`src/rtl/ldpc_min_pkg.sv`:
```
// ----------------------------------------------------------------------------
// ldpc_min_pkg
// Shared types and constants for the LDPC check-node min finder.
//   MSG_W     default message width
//   DEG       default check-node degree
//   IDX_W     width of a frame index
//   MSG_MAX   all-ones message, the "nothing seen yet" value of a running min
//   msg_t     one message
//   idx_t     one frame index
//   min_res_t result bundle {min1, min2, idx, sgn}
// ----------------------------------------------------------------------------
package ldpc_min_pkg;

  localparam int MSG_W = 11;
  localparam int DEG   = 5;
  localparam int IDX_W = $clog2(DEG);

  localparam logic [MSG_W-1:0] MSG_MAX = {MSG_W{1'b1}};

  typedef logic [MSG_W-1:0] msg_t;
  typedef logic [IDX_W-1:0] idx_t;

  typedef struct packed {
    msg_t min1;
    msg_t min2;
    idx_t idx;
    logic sgn;
  } min_res_t;

endpackage

```
`src/rtl/min_serial_cn_if.sv`:
```
// ----------------------------------------------------------------------------
// min_serial_cn_if
// Input stream and result handshake of the serial check-node min finder.
//   in_valid/in_ready/in_msg          message stream, one message per beat
//   out_valid/out_ready               result handshake
//   out_min1/out_min2/out_idx/out_sgn result payload
// Modports:
//   slave   the min finder itself
//   master  the environment (message source and result sink)
// ----------------------------------------------------------------------------
interface min_serial_cn_if #(
  parameter int MSG_W = ldpc_min_pkg::MSG_W,
  parameter int IDX_W = ldpc_min_pkg::IDX_W
);

  logic             in_valid;
  logic             in_ready;
  logic [MSG_W-1:0] in_msg;
  logic             out_valid;
  logic             out_ready;
  logic [MSG_W-1:0] out_min1;
  logic [MSG_W-1:0] out_min2;
  logic [IDX_W-1:0] out_idx;
  logic             out_sgn;

  modport slave (
    input  in_valid, in_msg, out_ready,
    output in_ready, out_valid, out_min1, out_min2, out_idx, out_sgn
  );

  modport master (
    output in_valid, in_msg, out_ready,
    input  in_ready, out_valid, out_min1, out_min2, out_idx, out_sgn
  );

endinterface

```
`src/rtl/min2_insert.sv`:
```
// ----------------------------------------------------------------------------
// min2_insert
// Combinational compare-insert of one value into a (min1, min2, idx) pair.
// Strict less-than: on a tie with min1 the incumbent keeps min1 and the newcomer
// becomes min2, so the earliest index wins.
//   i_v       candidate value
//   i_v_idx   frame index of the candidate
//   i_min1    current smallest value
//   i_min2    current second smallest value
//   i_idx     index of current smallest value
//   o_min1/o_min2/o_idx   updated pair and index
// ----------------------------------------------------------------------------
module min2_insert #(
  parameter int MSG_W = ldpc_min_pkg::MSG_W,
  parameter int IDX_W = ldpc_min_pkg::IDX_W
) (
  input  logic [MSG_W-1:0] i_v,
  input  logic [IDX_W-1:0] i_v_idx,
  input  logic [MSG_W-1:0] i_min1,
  input  logic [MSG_W-1:0] i_min2,
  input  logic [IDX_W-1:0] i_idx,
  output logic [MSG_W-1:0] o_min1,
  output logic [MSG_W-1:0] o_min2,
  output logic [IDX_W-1:0] o_idx
);

  // Insert the candidate into the ordered pair.
  always_comb begin
    o_min1 = i_min1;
    o_min2 = i_min2;
    o_idx  = i_idx;
    if (i_v < i_min1) begin
      o_min2 = i_min1;
      o_min1 = i_v;
      o_idx  = i_v_idx;
    end else if (i_v < i_min2) begin
      o_min2 = i_v;
    end else begin
      o_min1 = i_min1;
    end
  end

endmodule

```
`src/rtl/min_serial_cn.sv`:
```
// ----------------------------------------------------------------------------
// min_serial_cn
// Streaming check-node min finder. Takes DEG messages of one check node, one per
// accepted beat, and presents min1, min2 and the index of min1 one cycle after
// the last beat. Back-pressured on both sides; the next frame may start in the
// cycle after a frame's last beat.
// Ports:
//   clk   rising-edge clock
//   rst   asynchronous, active-high reset
//   bus   min_serial_cn_if.slave (input stream + result handshake)
// Configuration macro:
//   MIN_SIGN_EN  messages are sign-magnitude; compare on magnitude and report
//                the XOR of all signs on out_sgn. Undefined: unsigned compare of
//                the full message, out_sgn tied 0.
// ----------------------------------------------------------------------------
module min_serial_cn #(
  parameter int MSG_W = ldpc_min_pkg::MSG_W,
  parameter int DEG   = ldpc_min_pkg::DEG,
  parameter int IDX_W = $clog2(DEG)
) (
  input  logic          clk,
  input  logic          rst,
  min_serial_cn_if.slave bus
);

  localparam logic [IDX_W-1:0] LAST_IDX = IDX_W'(DEG - 1);
  localparam logic [MSG_W-1:0] RUN_INIT = {MSG_W{1'b1}};

  logic [IDX_W-1:0] r_cnt;
  logic [MSG_W-1:0] r_run_min1;
  logic [MSG_W-1:0] r_run_min2;
  logic [IDX_W-1:0] r_run_idx;

  logic             r_out_valid;
  logic [MSG_W-1:0] r_out_min1;
  logic [MSG_W-1:0] r_out_min2;
  logic [IDX_W-1:0] r_out_idx;
  logic             r_out_sgn;

  logic [MSG_W-1:0] w_v;
  logic             w_frame_sgn;
  logic             w_last;
  logic             w_beat;
  logic [MSG_W-1:0] w_ins_min1;
  logic [MSG_W-1:0] w_ins_min2;
  logic [IDX_W-1:0] w_ins_idx;

`ifdef MIN_SIGN_EN
  logic r_run_sgn;

  // Compare on magnitude only; the sign accumulates separately.
  assign w_v         = {1'b0, bus.in_msg[MSG_W-2:0]};
  assign w_frame_sgn = r_run_sgn ^ bus.in_msg[MSG_W-1];

  // Running sign XOR, cleared at every frame boundary.
  always_ff @(posedge clk or posedge rst) begin
    if (rst) begin
      r_run_sgn <= 1'b0;
    end else if (w_beat) begin
      r_run_sgn <= w_last ? 1'b0 : w_frame_sgn;
    end
  end
`else
  assign w_v         = bus.in_msg;
  assign w_frame_sgn = 1'b0;
`endif

  assign w_last = (r_cnt == LAST_IDX);

  // Only the last beat can be blocked: it is the one that overwrites the result.
  assign bus.in_ready = !(w_last && r_out_valid && !bus.out_ready);
  assign w_beat       = bus.in_valid && bus.in_ready;

  min2_insert #(
    .MSG_W (MSG_W),
    .IDX_W (IDX_W)
  ) u_insert (
    .i_v     (w_v),
    .i_v_idx (r_cnt),
    .i_min1  (r_run_min1),
    .i_min2  (r_run_min2),
    .i_idx   (r_run_idx),
    .o_min1  (w_ins_min1),
    .o_min2  (w_ins_min2),
    .o_idx   (w_ins_idx)
  );

  // Beat counter and running minima; re-armed on the frame's last beat.
  always_ff @(posedge clk or posedge rst) begin
    if (rst) begin
      r_cnt      <= '0;
      r_run_min1 <= RUN_INIT;
      r_run_min2 <= RUN_INIT;
      r_run_idx  <= '0;
    end else if (w_beat) begin
      if (w_last) begin
        r_cnt      <= '0;
        r_run_min1 <= RUN_INIT;
        r_run_min2 <= RUN_INIT;
        r_run_idx  <= '0;
      end else begin
        r_cnt      <= r_cnt + IDX_W'(1);
        r_run_min1 <= w_ins_min1;
        r_run_min2 <= w_ins_min2;
        r_run_idx  <= w_ins_idx;
      end
    end
  end

  // Result registers: load on frame completion, otherwise drain on out_ready.
  always_ff @(posedge clk or posedge rst) begin
    if (rst) begin
      r_out_valid <= 1'b0;
      r_out_min1  <= '0;
      r_out_min2  <= '0;
      r_out_idx   <= '0;
      r_out_sgn   <= 1'b0;
    end else if (w_beat && w_last) begin
      r_out_valid <= 1'b1;
      r_out_min1  <= w_ins_min1;
      r_out_min2  <= w_ins_min2;
      r_out_idx   <= w_ins_idx;
      r_out_sgn   <= w_frame_sgn;
    end else if (bus.out_ready) begin
      r_out_valid <= 1'b0;
    end
  end

  assign bus.out_valid = r_out_valid;
  assign bus.out_min1  = r_out_min1;
  assign bus.out_min2  = r_out_min2;
  assign bus.out_idx   = r_out_idx;
  assign bus.out_sgn   = r_out_sgn;

endmodule
```
`src/flat_wrapper.sv`:
```
// flat-port wrapper written by rule: the top's interface ports become plain ports
module min_serial_cn_flat 
#(
  parameter int MSG_W = ldpc_min_pkg::MSG_W,
  parameter int DEG   = ldpc_min_pkg::DEG,
  parameter int IDX_W = $clog2(DEG)
)
  (clk, rst, bus_in_valid, bus_in_msg, bus_out_ready, bus_in_ready, bus_out_valid, bus_out_min1, bus_out_min2, bus_out_idx, bus_out_sgn);
  min_serial_cn_if #(.MSG_W(MSG_W), .IDX_W(IDX_W)) bus_i ();
  input  logic clk;
  input  logic rst;
  input wire logic [$bits(bus_i.in_valid)-1:0] bus_in_valid;
  input wire logic [$bits(bus_i.in_msg)-1:0] bus_in_msg;
  input wire logic [$bits(bus_i.out_ready)-1:0] bus_out_ready;
  output wire logic [$bits(bus_i.in_ready)-1:0] bus_in_ready;
  output wire logic [$bits(bus_i.out_valid)-1:0] bus_out_valid;
  output wire logic [$bits(bus_i.out_min1)-1:0] bus_out_min1;
  output wire logic [$bits(bus_i.out_min2)-1:0] bus_out_min2;
  output wire logic [$bits(bus_i.out_idx)-1:0] bus_out_idx;
  output wire logic [$bits(bus_i.out_sgn)-1:0] bus_out_sgn;
  assign bus_i.in_valid = bus_in_valid;
  assign bus_i.in_msg = bus_in_msg;
  assign bus_i.out_ready = bus_out_ready;
  assign bus_in_ready = bus_i.in_ready;
  assign bus_out_valid = bus_i.out_valid;
  assign bus_out_min1 = bus_i.out_min1;
  assign bus_out_min2 = bus_i.out_min2;
  assign bus_out_idx = bus_i.out_idx;
  assign bus_out_sgn = bus_i.out_sgn;
  min_serial_cn #(.MSG_W(MSG_W), .DEG(DEG), .IDX_W(IDX_W)) u_core (.clk(clk), .rst(rst), .bus(bus_i));
endmodule
```
`config.mk`:
```
export PLATFORM = asap7
export DESIGN_NAME = min_serial_cn_flat
export DESIGN_NICKNAME = d
export VERILOG_FILES = /design/src/rtl/ldpc_min_pkg.sv /design/src/rtl/min_serial_cn_if.sv /design/src/rtl/min2_insert.sv /design/src/rtl/min_serial_cn.sv /design/src/flat_wrapper.sv
export SDC_FILE = /design/constraint.sdc
export NUM_CORES = 1
export LEC_CHECK = 0
export BUFFER_PORTS_ARGS = -buffer_cell BUFx2_ASAP7_75t_R
export CORE_MARGIN = 3
export CORE_UTILIZATION = 66
export CORNER = WC
export CTS_BUF_LIST = BUFx4_ASAP7_75t_R
export DETAILED_ROUTE_END_ITERATION = 6
export PLACE_DENSITY = 0.9
export SKIP_LAST_GASP = 1
export SLEW_MARGIN = 20
export SYNTH_ARGS = -nofsm -noshare
export SYNTH_HDL_FRONTEND = slang
export SYNTH_HIERARCHICAL = 1
export SYNTH_MINIMUM_KEEP_SIZE = 0
export SYNTH_SLANG_ARGS = --single-unit
```
`constraint.sdc`:
```
# times in ps, capacitances in fF
create_clock -name clk -period 750 [get_ports clk]
set_input_delay 75 -clock clk [delete_from_list [all_inputs] [get_ports clk]]
set_output_delay 75 -clock clk [all_outputs]
set_load 0.5 [all_outputs]
```
==> results of run 1 <==
-- per-layer routing --
metal,vias to the layer above,wire length [um],GRT usage [%]
M7,-,0,0
M6,0,0,0
M5,0,23,1.154
M4,24,147,2.533
M3,264,516,11.00
M2,2100,394,13.20
M1,1431,-,-
-- per-stage QoR --
step,total power [uW],util [%]
after floorplan,315.1,-
after global placement,344.0,74.18
after detailed placement,347.6,74.52
after CTS,378.8,75.44
after global routing,393.9,75.44
final,378.2,75.44
-- power breakdown --
group / leakage [uW] / switching, uW / internal, uW
registers: 0.139 / 13.9 / 114
clock network: 0.0113 / 20.4 / 11.9
logic: 0.333 / 110 / 107
-- path summary, 6_finish.rpt --
check / from / end / depth (start not counted)
min: bus_out_ready / u_core/bus.out_valid / 3
max reg2reg: u_core/r_run_min1[10] / u_core/bus.out_min2[7] / 9
max in group asynchronous: rst / u_core/bus.out_min1[1] / 3
min in group asynchronous: rst / u_core/r_cnt[0] / 2
min reg2reg: u_core/r_run_idx[1] / u_core/r_run_idx[1] / 1
max: u_core/r_run_min1[10] / u_core/bus.out_min2[7] / 9
-- layout make-up --
| type | instances | area [um^2] | area share, % |
|---|---|---|---|
| multi-input combinational | 219 | 25.18 | 43.62 |
| sequential | 54 | 20.47 | 35.46 |
| inverter | 82 | 3.630 | 6.289 |
| timing repair buffer | 46 | 3.470 | 6.012 |
| tie | 55 | 2.406 | 4.168 |
| tap | 64 | 1.866 | 3.233 |
| clock buffer | 6 | 0.6124 | 1.061 |
| clock inverter | 1 | 0.08748 | 0.1516 |
-- synthesized netlist by cell type (4+ instances only) --
| cell type | number |
|---|---|
| OA211x2 | 4 |
| AND2x2 | 12 |
| BUFx3 | 6 |
| AO21x1 | 28 |
| OA22x2 | 25 |
| OAI21x1 | 4 |
| INVx1 | 81 |
| OAI22x1 | 4 |
| NAND2x2 | 4 |
| NAND2x1 | 7 |
| OR4x1 | 28 |
| OA21x2 | 38 |
| DFFASRHQNx1 | 54 |
| BUFx6f | 9 |
| AO221x1 | 9 |
| AND3x1 | 16 |
| BUFx2 | 9 |
-- cell families after synthesis --
kind of cell,after synthesis
compound gates,130
fa+ha+maj,2
flops,54
other cells,2
buf+inv,108
simple gates,80
xor+xnor,7
-- critical path, stage by stage (launching register included) --
cell and delay [ps]:
DFFASRHQNx1 93, INVx1 38, XNOR2x2 64, OA211x2 60
AO221x2 95, NAND2x2 95, OR4x1 44, OA21x2 33
OR4x1 24, OA21x2 31
-- registers in the layout (all words and copies together), names as in the netlist --
| name | flops |
|---|---|
| u_core/r_run_min2 | 11 |
| u_core/bus.out_min1 | 11 |
| u_core/r_cnt | 3 |
| u_core/bus.out_valid | 1 |
| u_core/r_run_min1 | 11 |
| u_core/bus.out_min2 | 11 |
| u_core/r_run_idx | 3 |
| u_core/bus.out_idx | 3 |
-- cells in the final DEF (no fill, tap or decap), types with 6 or more instances in the layout --
cell         instances
AO21x1              28
OA22x2              25
OA21x2              38
BUFx4                6
INVx1               80
NAND2x1              7
AO221x1              9
DFFASRHQNx1         54
AND3x1              16
AND2x2              12
BUFx2               44
OR4x1               28
TIEHIx1             54
==> out/metrics.yaml, run 1 <==
ys_async_sr_fraction_pct: 100.0
synth-seq-area-share_pct: 39.32
cts_root_buf: "BUFx4"
ant_nets: 0
post-cts-setup-buffers: 0
area_delta_synth_final_pct: 10.87
drv_slew: 0
clkTransAtPathRegs_ps: 44
cts_buffer_depth: 2
yosysTopAreaCell: "DFFASRHQNx1"
yosysUniqueCellTypes: 42
rsz0062_at_grt: "false"
wl_per_cell_um: 2.049
place_hpwl_um: 824.6
required_ps: 810
holdWs_ps: 26.80
critPathCaptureType: "flop"
setup_viol: 0
maxCapViolCount: 0
drt_iter0_drc: 69
diodes: 0
critPathLaunchType: "flop"
synth_area_um2: 52.07
clk_latency_ps: 85
ir_worst_vdd_uv: 1682
min_path_type: "input port to flop"
start_util_pct: 68.04
syn-mean-instance-area_um2: 0.1359
finalWirelength_mm: 1.080
synth_seq_cells: 54
synth.top_cells.by_area: "DFFASRHQNx1 (39%), OA21x2 (7.4%), OA22x2 (7.0%)"
synth-xor-area-share_pct: 2.212
via_per_inst: 7.247
overflow: 0
p_leak_uw: 0.4831
fmax_mhz: 1619
hold_buffers: 0
htreeDepth: 2
dieHeight_um: 14.88
ys.flop_type: "DFFASRHQNx1"
stdcell_count: 527
synth_fa_ha_area_share_pct: 0.5041
fill_cells: 380
drc_errors: 0
final_cell_area_um2: 57.72
grt_pass1_wl_mm: 1.731
fin_ws_ps: 132.2
drive_gt1_share_pct: 34.34
grt_use_total_pct: 5.741
drt_pre_antenna_iters: 3
cts.sinks: 54
slew_headroom_pct: 26.36
period_share_pct: 82.37
portBuffers: 41
fp.dieW_um: 14.88
fp-row-count: 32
cp_max_fo: 23
synth_comb_area_leader: "compound AO/OA/AOI/OAI gates"
p_per_area_nw_per_um2: 6552
placed_cell_area_um2: 57.02
fin_worst_skew_ps: 6.179
tns_ps: 0
num_vias: 3819
grt_max_degree: 45
final_nets: 478
cts_tree: "built"
synth_warnings: 34
path_class: "flop to flop"
cp.arrival_ps: 678
dieArea_um2: 221.4
yosys.area_share.simple_pct: 15.35
period_minus_slack_ps: 617.8
boundaryPins: 43
status: "finished clean"
fp.coreArea_um2: 76.52
place_inst: 520
r2r_slack_ps: 132
grt_pass1_vias: 3434
dp_slack_ps: 149.9
cts_resized: 0
postSynthCellCount: 383
synth_top_area_share_pct: 39.32
worst_slew_pin_slew_ps: 235.6
gp_congestion: 0.5789
synth_compound_area_share_pct: 30.30
finalHoldViolCount: 0
cts_buffers: 5
No activity file was read; power rests on OpenSTA's default activity.
==> run 2, diff against run 1 <==
- CORE_UTILIZATION: 66 -> 61
- PLACE_DENSITY: 0.9 -> 0.84
- clock period: 750 -> 572 ps (I/O delays scaled with it)
==> run 2 against run 1 <==
Critical path depth up 1. Utilization fell by 3.8 points. Global-route usage up 0.33 points. Clock-buffer cell count down 1. Flip-flop and latch count unchanged. Combinational power up 38%. Final cell count rose by 2.3%. Largest cell class unchanged. Sequential share of layout area shrank 0.52 points. Critical path type unchanged. Register-to-register slack worse by 120 ps. Clock skew increased by 0.070 ps.
==> out/metrics.yaml, run 2 (synthesis gave the netlist of run 1 again) <==
path_class: "flop to flop"
drc_errors: 0  # unchanged
required_ps: 653  # -157 ps
status: "finished clean"
fp-row-count: 33  # +3.1%
reg2reg_to: "u_core/bus.out_min2[4]"
fill_cells: 444  # +17%
cts_buffers: 5  # unchanged
start_util_pct: 63.65  # -4.4 points
drv_slew: 0  # unchanged
via_per_inst: 7.542  # +4.1%
boundaryPins: 43  # unchanged
maxCapViolCount: 0  # unchanged
r2r_slack_ps: 11  # -121 ps
layout_commonest_cell: "INVx1"
crit_chain: "INVx2 > XOR2x2 > AO221x1 > NOR2x1 > AOI211x1 > OA211x2 > AO221x1 > OA21x2 > OR4x1 > OA21x2"
p_leak_uw: 0.4955  # +2.6%
min_path_type: "input port to async pin"
cp_max_fo: 8  # -65%
cp_slowest_cell: "DFFASRHQNx1"
hold_buffers: 0  # unchanged
diodes: 0  # unchanged
cts_root_buf: "BUFx4"
portBuffers: 41  # unchanged
r2r_cells: 10  # +1
tns_ps: 0  # unchanged
drt_pre_antenna_iters: 4  # +1
final_nets: 488  # +2.1%
clk_latency_ps: 84  # about the same
grt_use_total_pct: 6.069  # +0.33 points
fp.dieW_um: 15.24  # +2.4%
cts_tree: "built"
setup_viol: 0  # unchanged
clkTransAtPathRegs_ps: 45  # about the same
finalWirelength_mm: 1.192  # +10%
regArea_um2: 20.47  # unchanged
p_per_area_nw_per_um2: 8673  # +32%
critPathLaunchType: "flop"
cts_buffer_depth: 2  # unchanged
dieHeight_um: 15.24  # +2.4%
multi_input_area_um2: 25.18  # unchanged
final_cell_mix: "INVx1 (79), DFFASRHQNx1 (54), TIEHIx1 (54)"
gp_congestion: 0.5723  # -1.1%
wl_per_cell_um: 2.212  # +7.9%
r2r-start: "u_core/r_run_min2[6]"
cp.arrival_ps: 642  # -36 ps
ant_nets: 0  # unchanged
cts.sinks: 54  # unchanged
period_share_pct: 98.05  # +16 points
fin_worst_skew_ps: 6.249  # +0.07003 ps
rsz0062_at_grt: "false"
num_vias: 4065  # +6.4%
area_delta_synth_final_pct: 12.52
period_minus_slack_ps: 560.9  # -56.95 ps
dp_slack_ps: 14.78  # -135.2 ps
grt_pass1_vias: 3579  # +4.2%
slew_headroom_pct: 41.23  # +15 points
ir_worst_vdd_uv: 2344  # +39%
dieArea_um2: 232.2  # +4.9%
overflow: 0  # unchanged
htreeDepth: 2  # unchanged
drive_gt1_share_pct: 35.94  # +1.6 points
critPathCaptureType: "flop"
fmax_mhz: 1783  # +10%
worst_slew_pin_slew_ps: 188.1  # -47.57 ps
finalHoldViolCount: 0  # unchanged
place_hpwl_um: 895.5  # +8.6%
fp.coreArea_um2: 81.79  # +6.9%
fin_ws_ps: 11.14  # -121.0 ps
grt_pass1_wl_mm: 1.851  # +6.9%
drt_iter0_drc: 188  # +170%
cpPeakStageDelay_ps: 101  # +6 ps
grt_max_degree: 35  # -22%
==> run 2: changes by cell type in the layout (fill, tap and decap cells not counted), sizes merged <==
cell and delta:
INV +1, BUF +9
==> run 2: routing by layer <==
layer,global-route usage [%],wire (um)
M4,2.537,191
M3,11.90,565
M2,13.70,396
M5,1.350,38
M7,0,0
M6,0,0
==> run 2: repair_timing <==
| item | 4_1_cts | 5_1_grt |
|---|---|---|
| endpoints found under the setup margin | 0 | 17 |
| gates resized for setup | 0 | 1 |
| setup buffers | 0 | 1 |
==> run 2: power by group <==
| part | leakage (uW) | internal (uW) | switching, uW | total (uW) |
|---|---|---|---|---|
| combinational | 0.346 | 148 | 151 | 300 |
| clock | 0.0100 | 13.5 | 27.3 | 40.8 |
| sequential | 0.139 | 150 | 17.7 | 168 |
==> run 2: layout make-up <==
| class | count | area share, % |
|---|---|---|
| repair buffers | 56 | 7.367 |
| clock inverters | 2 | 0.2240 |
| flip-flops and latches | 54 | 34.94 |
| tie cells | 55 | 4.107 |
| multi-input cells | 219 | 42.98 |
| inverters | 82 | 6.222 |
| clock buffers | 5 | 0.8711 |
| well taps | 66 | 3.285 |
==> run 2: through the flow <==
step | area (um^2) | power [uW] | std cells | utilization [%] | hold WS [ps]
2_1_floorplan | 54.38 | 413.0 | 436 | - | 72.39
3_3_place_gp | 57.85 | 463.1 | 531 | 70.73 | 83.39
3_5_place_dp | 57.85 | 467.7 | 531 | 70.73 | 84.04
4_1_cts | 58.50 | 506.8 | 538 | 71.52 | 7.172
5_1_grt | 58.58 | 528.3 | 539 | 71.62 | 5.073
6_report | 58.58 | 508.1 | 539 | 71.62 | 7.236
==> run 2: critical path: cells and delay by family, from the launching register on <==
kind,cells,cell delay [ps]
xor+xnor,1,48
compound gates,6,298
buf+inv,1,28
simple gates,2,80
flops,1,101
==> run 2: worst max path at each step <==
stage,start,to,slack [ps],cells past startpoint
after floorplan,u_core/r_run_min2[6],u_core/bus.out_min2[0],36,11
after global placement,u_core/r_run_min2[6],u_core/bus.out_min2[4],18,10
after detailed placement,u_core/r_run_min2[6],u_core/bus.out_min2[4],15,10
after CTS,u_core/r_run_min2[6],u_core/bus.out_min2[4],10,10
after global routing,u_core/r_run_min1[10],u_core/bus.out_min1[5],0.9,10
final,u_core/r_run_min2[6],u_core/bus.out_min2[4],11,10
==> run 3, diff against run 2 <==
- CORE_UTILIZATION: 61 -> 51
- CTS_CLUSTER_DIAMETER: unset -> 40
- PLACE_DENSITY: 0.84 -> 0.72
- REMOVE_ABC_BUFFERS: unset -> 1
==> run 3 against run 2 <==
Clock skew increased by 0.36 ps. Flip-flop and latch count stayed put. Largest cell class unchanged. Cell area about the same. Combinational power fell by 3%. Clock-buffer cell count is the same. Utilization shrank 12 points. Largest power group unchanged. Fmax is 0.99% higher. Wire length shrank 6.0%. Final cell count rose by 0.93%. Die area rose by 12%. Register-to-register slack improved by 6 ps. Clock power is 3% higher.
==> out/metrics.yaml, run 3 (synthesis gave the netlist of run 1 again) <==
maxCapViolCount: 0  # unchanged
drt_iter0_drc: 95  # -49%
place_inst: 536  # +0.94%
status: "finished clean"
grt_max_degree: 42  # +20%
ant_nets: 0  # unchanged
period_share_pct: 97.09  # -0.96 points
critPathCaptureType: "flop"
fin_ws_ps: 16.66  # +5.512 ps
dr_wl_m4_um: 130  # -32%
grt_pass1_wl_mm: 1.786  # -3.5%
ir_worst_vdd_uv: 2739  # +17%
drv_slew: 0  # unchanged
fmax_mhz: 1801  # +0.99%
finalWirelength_mm: 1.120  # -6.0%
rsz0062_at_grt: "false"
dp_slack_ps: 15.65  # +0.8699 ps
path_class: "flop to flop"
m3_length_um: 540  # -4.4%
cpPeakStageDelay_ps: 100  # about the same
grt_use_total_pct: 5.125  # -0.94 points
placed_cell_area_um2: 57.81  # about the same
post-cts-setup-buffers: 0  # unchanged
path_buf_inv: 1  # unchanged
clk_latency_ps: 86  # about the same
via_per_inst: 7.123  # -5.6%
fp.dieW_um: 16.10  # +5.7%
diodes: 0  # unchanged
boundaryPins: 43  # unchanged
min_path_type: "input port to flop"
wl_per_cell_um: 2.059  # -6.9%
dieArea_um2: 259.3  # +12%
grt_pass1_vias: 3383  # -5.5%
drt-m2-wl_um: 429  # +8.3%
gp_congestion: 0.5446  # -4.8%
final_cell_mix: "INVx1 (79), DFFASRHQNx1 (54), TIEHIx1 (54)"
final_cell_area_um2: 58.54  # about the same
p_per_area_nw_per_um2: 8540  # -1.5%
cp_max_fo: 8  # unchanged
finalHoldViolCount: 0  # unchanged
setup_viol: 0  # unchanged
cts_buffer_depth: 2  # unchanged
place_hpwl_um: 821.2  # -8.3%
cts.sinks: 54  # unchanged
tns_ps: 0  # unchanged
period_minus_slack_ps: 555.3  # -5.512 ps
drive_gt1_share_pct: 35.81  # -0.14 points
stdcell_count: 544  # +0.93%
cp.arrival_ps: 636  # -6 ps
final_nets: 486  # -0.41%
clkTransAtPathRegs_ps: 46  # about the same
area_delta_synth_final_pct: 12.43  # about the same
fin_worst_skew_ps: 6.611  # +0.3623 ps
cts_buffers: 5  # unchanged
htreeDepth: 2  # unchanged
worst_slew_pin_slew_ps: 230.4  # +42.36 ps
cts_tree: "built"
r2r_slack_ps: 17  # +6 ps
overflow: 0  # unchanged
drc_errors: 0  # unchanged
fp.coreArea_um2: 97.63  # +19%
critical_path.top_delay_family: "compound AO/OA/AOI/OAI gates"
slew_headroom_pct: 27.99  # -13 points
drt_pre_antenna_iters: 4  # unchanged
finish.utilization_pct: 59.96  # -12 points
layout_commonest_cell: "INVx1"
critPathLaunchType: "flop"
cts_root_buf: "BUFx4"
cp_slowest_cell: "DFFASRHQNx1"
num_vias: 3875  # -4.7%
dieHeight_um: 16.10  # +5.7%
p_leak_uw: 0.4908  # -0.96%
crit_chain: "INVx2 > XOR2x2 > AO221x1 > NOR2x1 > AOI211x1 > OA211x2 > AO221x1 > OA21x2 > OR4x1 > OA21x2"
portBuffers: 41  # unchanged
required_ps: 653  # about the same
fp-row-count: 36  # +9.1%
start_util_pct: 53.33  # -10 points
run 3: worst paths after layout:
kind,from,to,cells past startpoint
setup / recovery,u_core/r_run_min2[6],u_core/bus.out_min2[1],10
hold / removal,bus_out_ready,u_core/bus.out_valid,3
setup reg to reg,u_core/r_run_min2[6],u_core/bus.out_min2[1],10
hold reg to reg,u_core/r_run_idx[0],u_core/r_run_idx[0],1
max in group asynchronous,rst,u_core/bus.out_min1[10],3
min in group asynchronous,rst,u_core/bus.out_min1[9],2
run 3: layout make-up:
type / count / area [um^2]
tie cells: 55 / 2.406
repair buffers: 54 / 4.024
flip-flops and latches: 54 / 20.47
multi-input cells: 219 / 25.18
inverters: 82 / 3.645
clock inverters: 3 / 0.2041
fillers: 547 / 39.09
well taps: 72 / 2.100
clock buffers: 5 / 0.5103
run 3: per-layer routing:
metal / GRT usage (%) / up-vias / share of wire (%)
M5: 0.7888 / 0 / 1.7
M6: 0 / 0 / 0
M3: 10.02 / 240 / 48
M1: - / 1446 / -
M4: 2.032 / 23 / 12
M2: 11.96 / 2166 / 38
M7: 0 / - / 0
run 3: through the flow:
stage               total power, uW  hold WS, ps
floorplan                     396.0        72.60
global placement              458.2        82.70
detailed placement            461.7        84.49
CTS                           502.5        4.881
global route                  522.4        4.771
finish                        499.9        5.175
run 3: tightest hold or removal path: cells and delay by family:
family          cells  cell delay [ps]
compound gates      1               29
buf+inv             2               34
run 3: repair_timing:
item	CTS	global route
setup endpoints to repair	0	5
gates resized for setup	0	1
hold buffers	0	0
run 3: report_power, final:
part           switching, uW  internal [uW]  total [uW]
Sequential              18.3            150         168
Clock                   28.1           13.9        42.0
Combinational            144            146         290
Total                    190            310         500
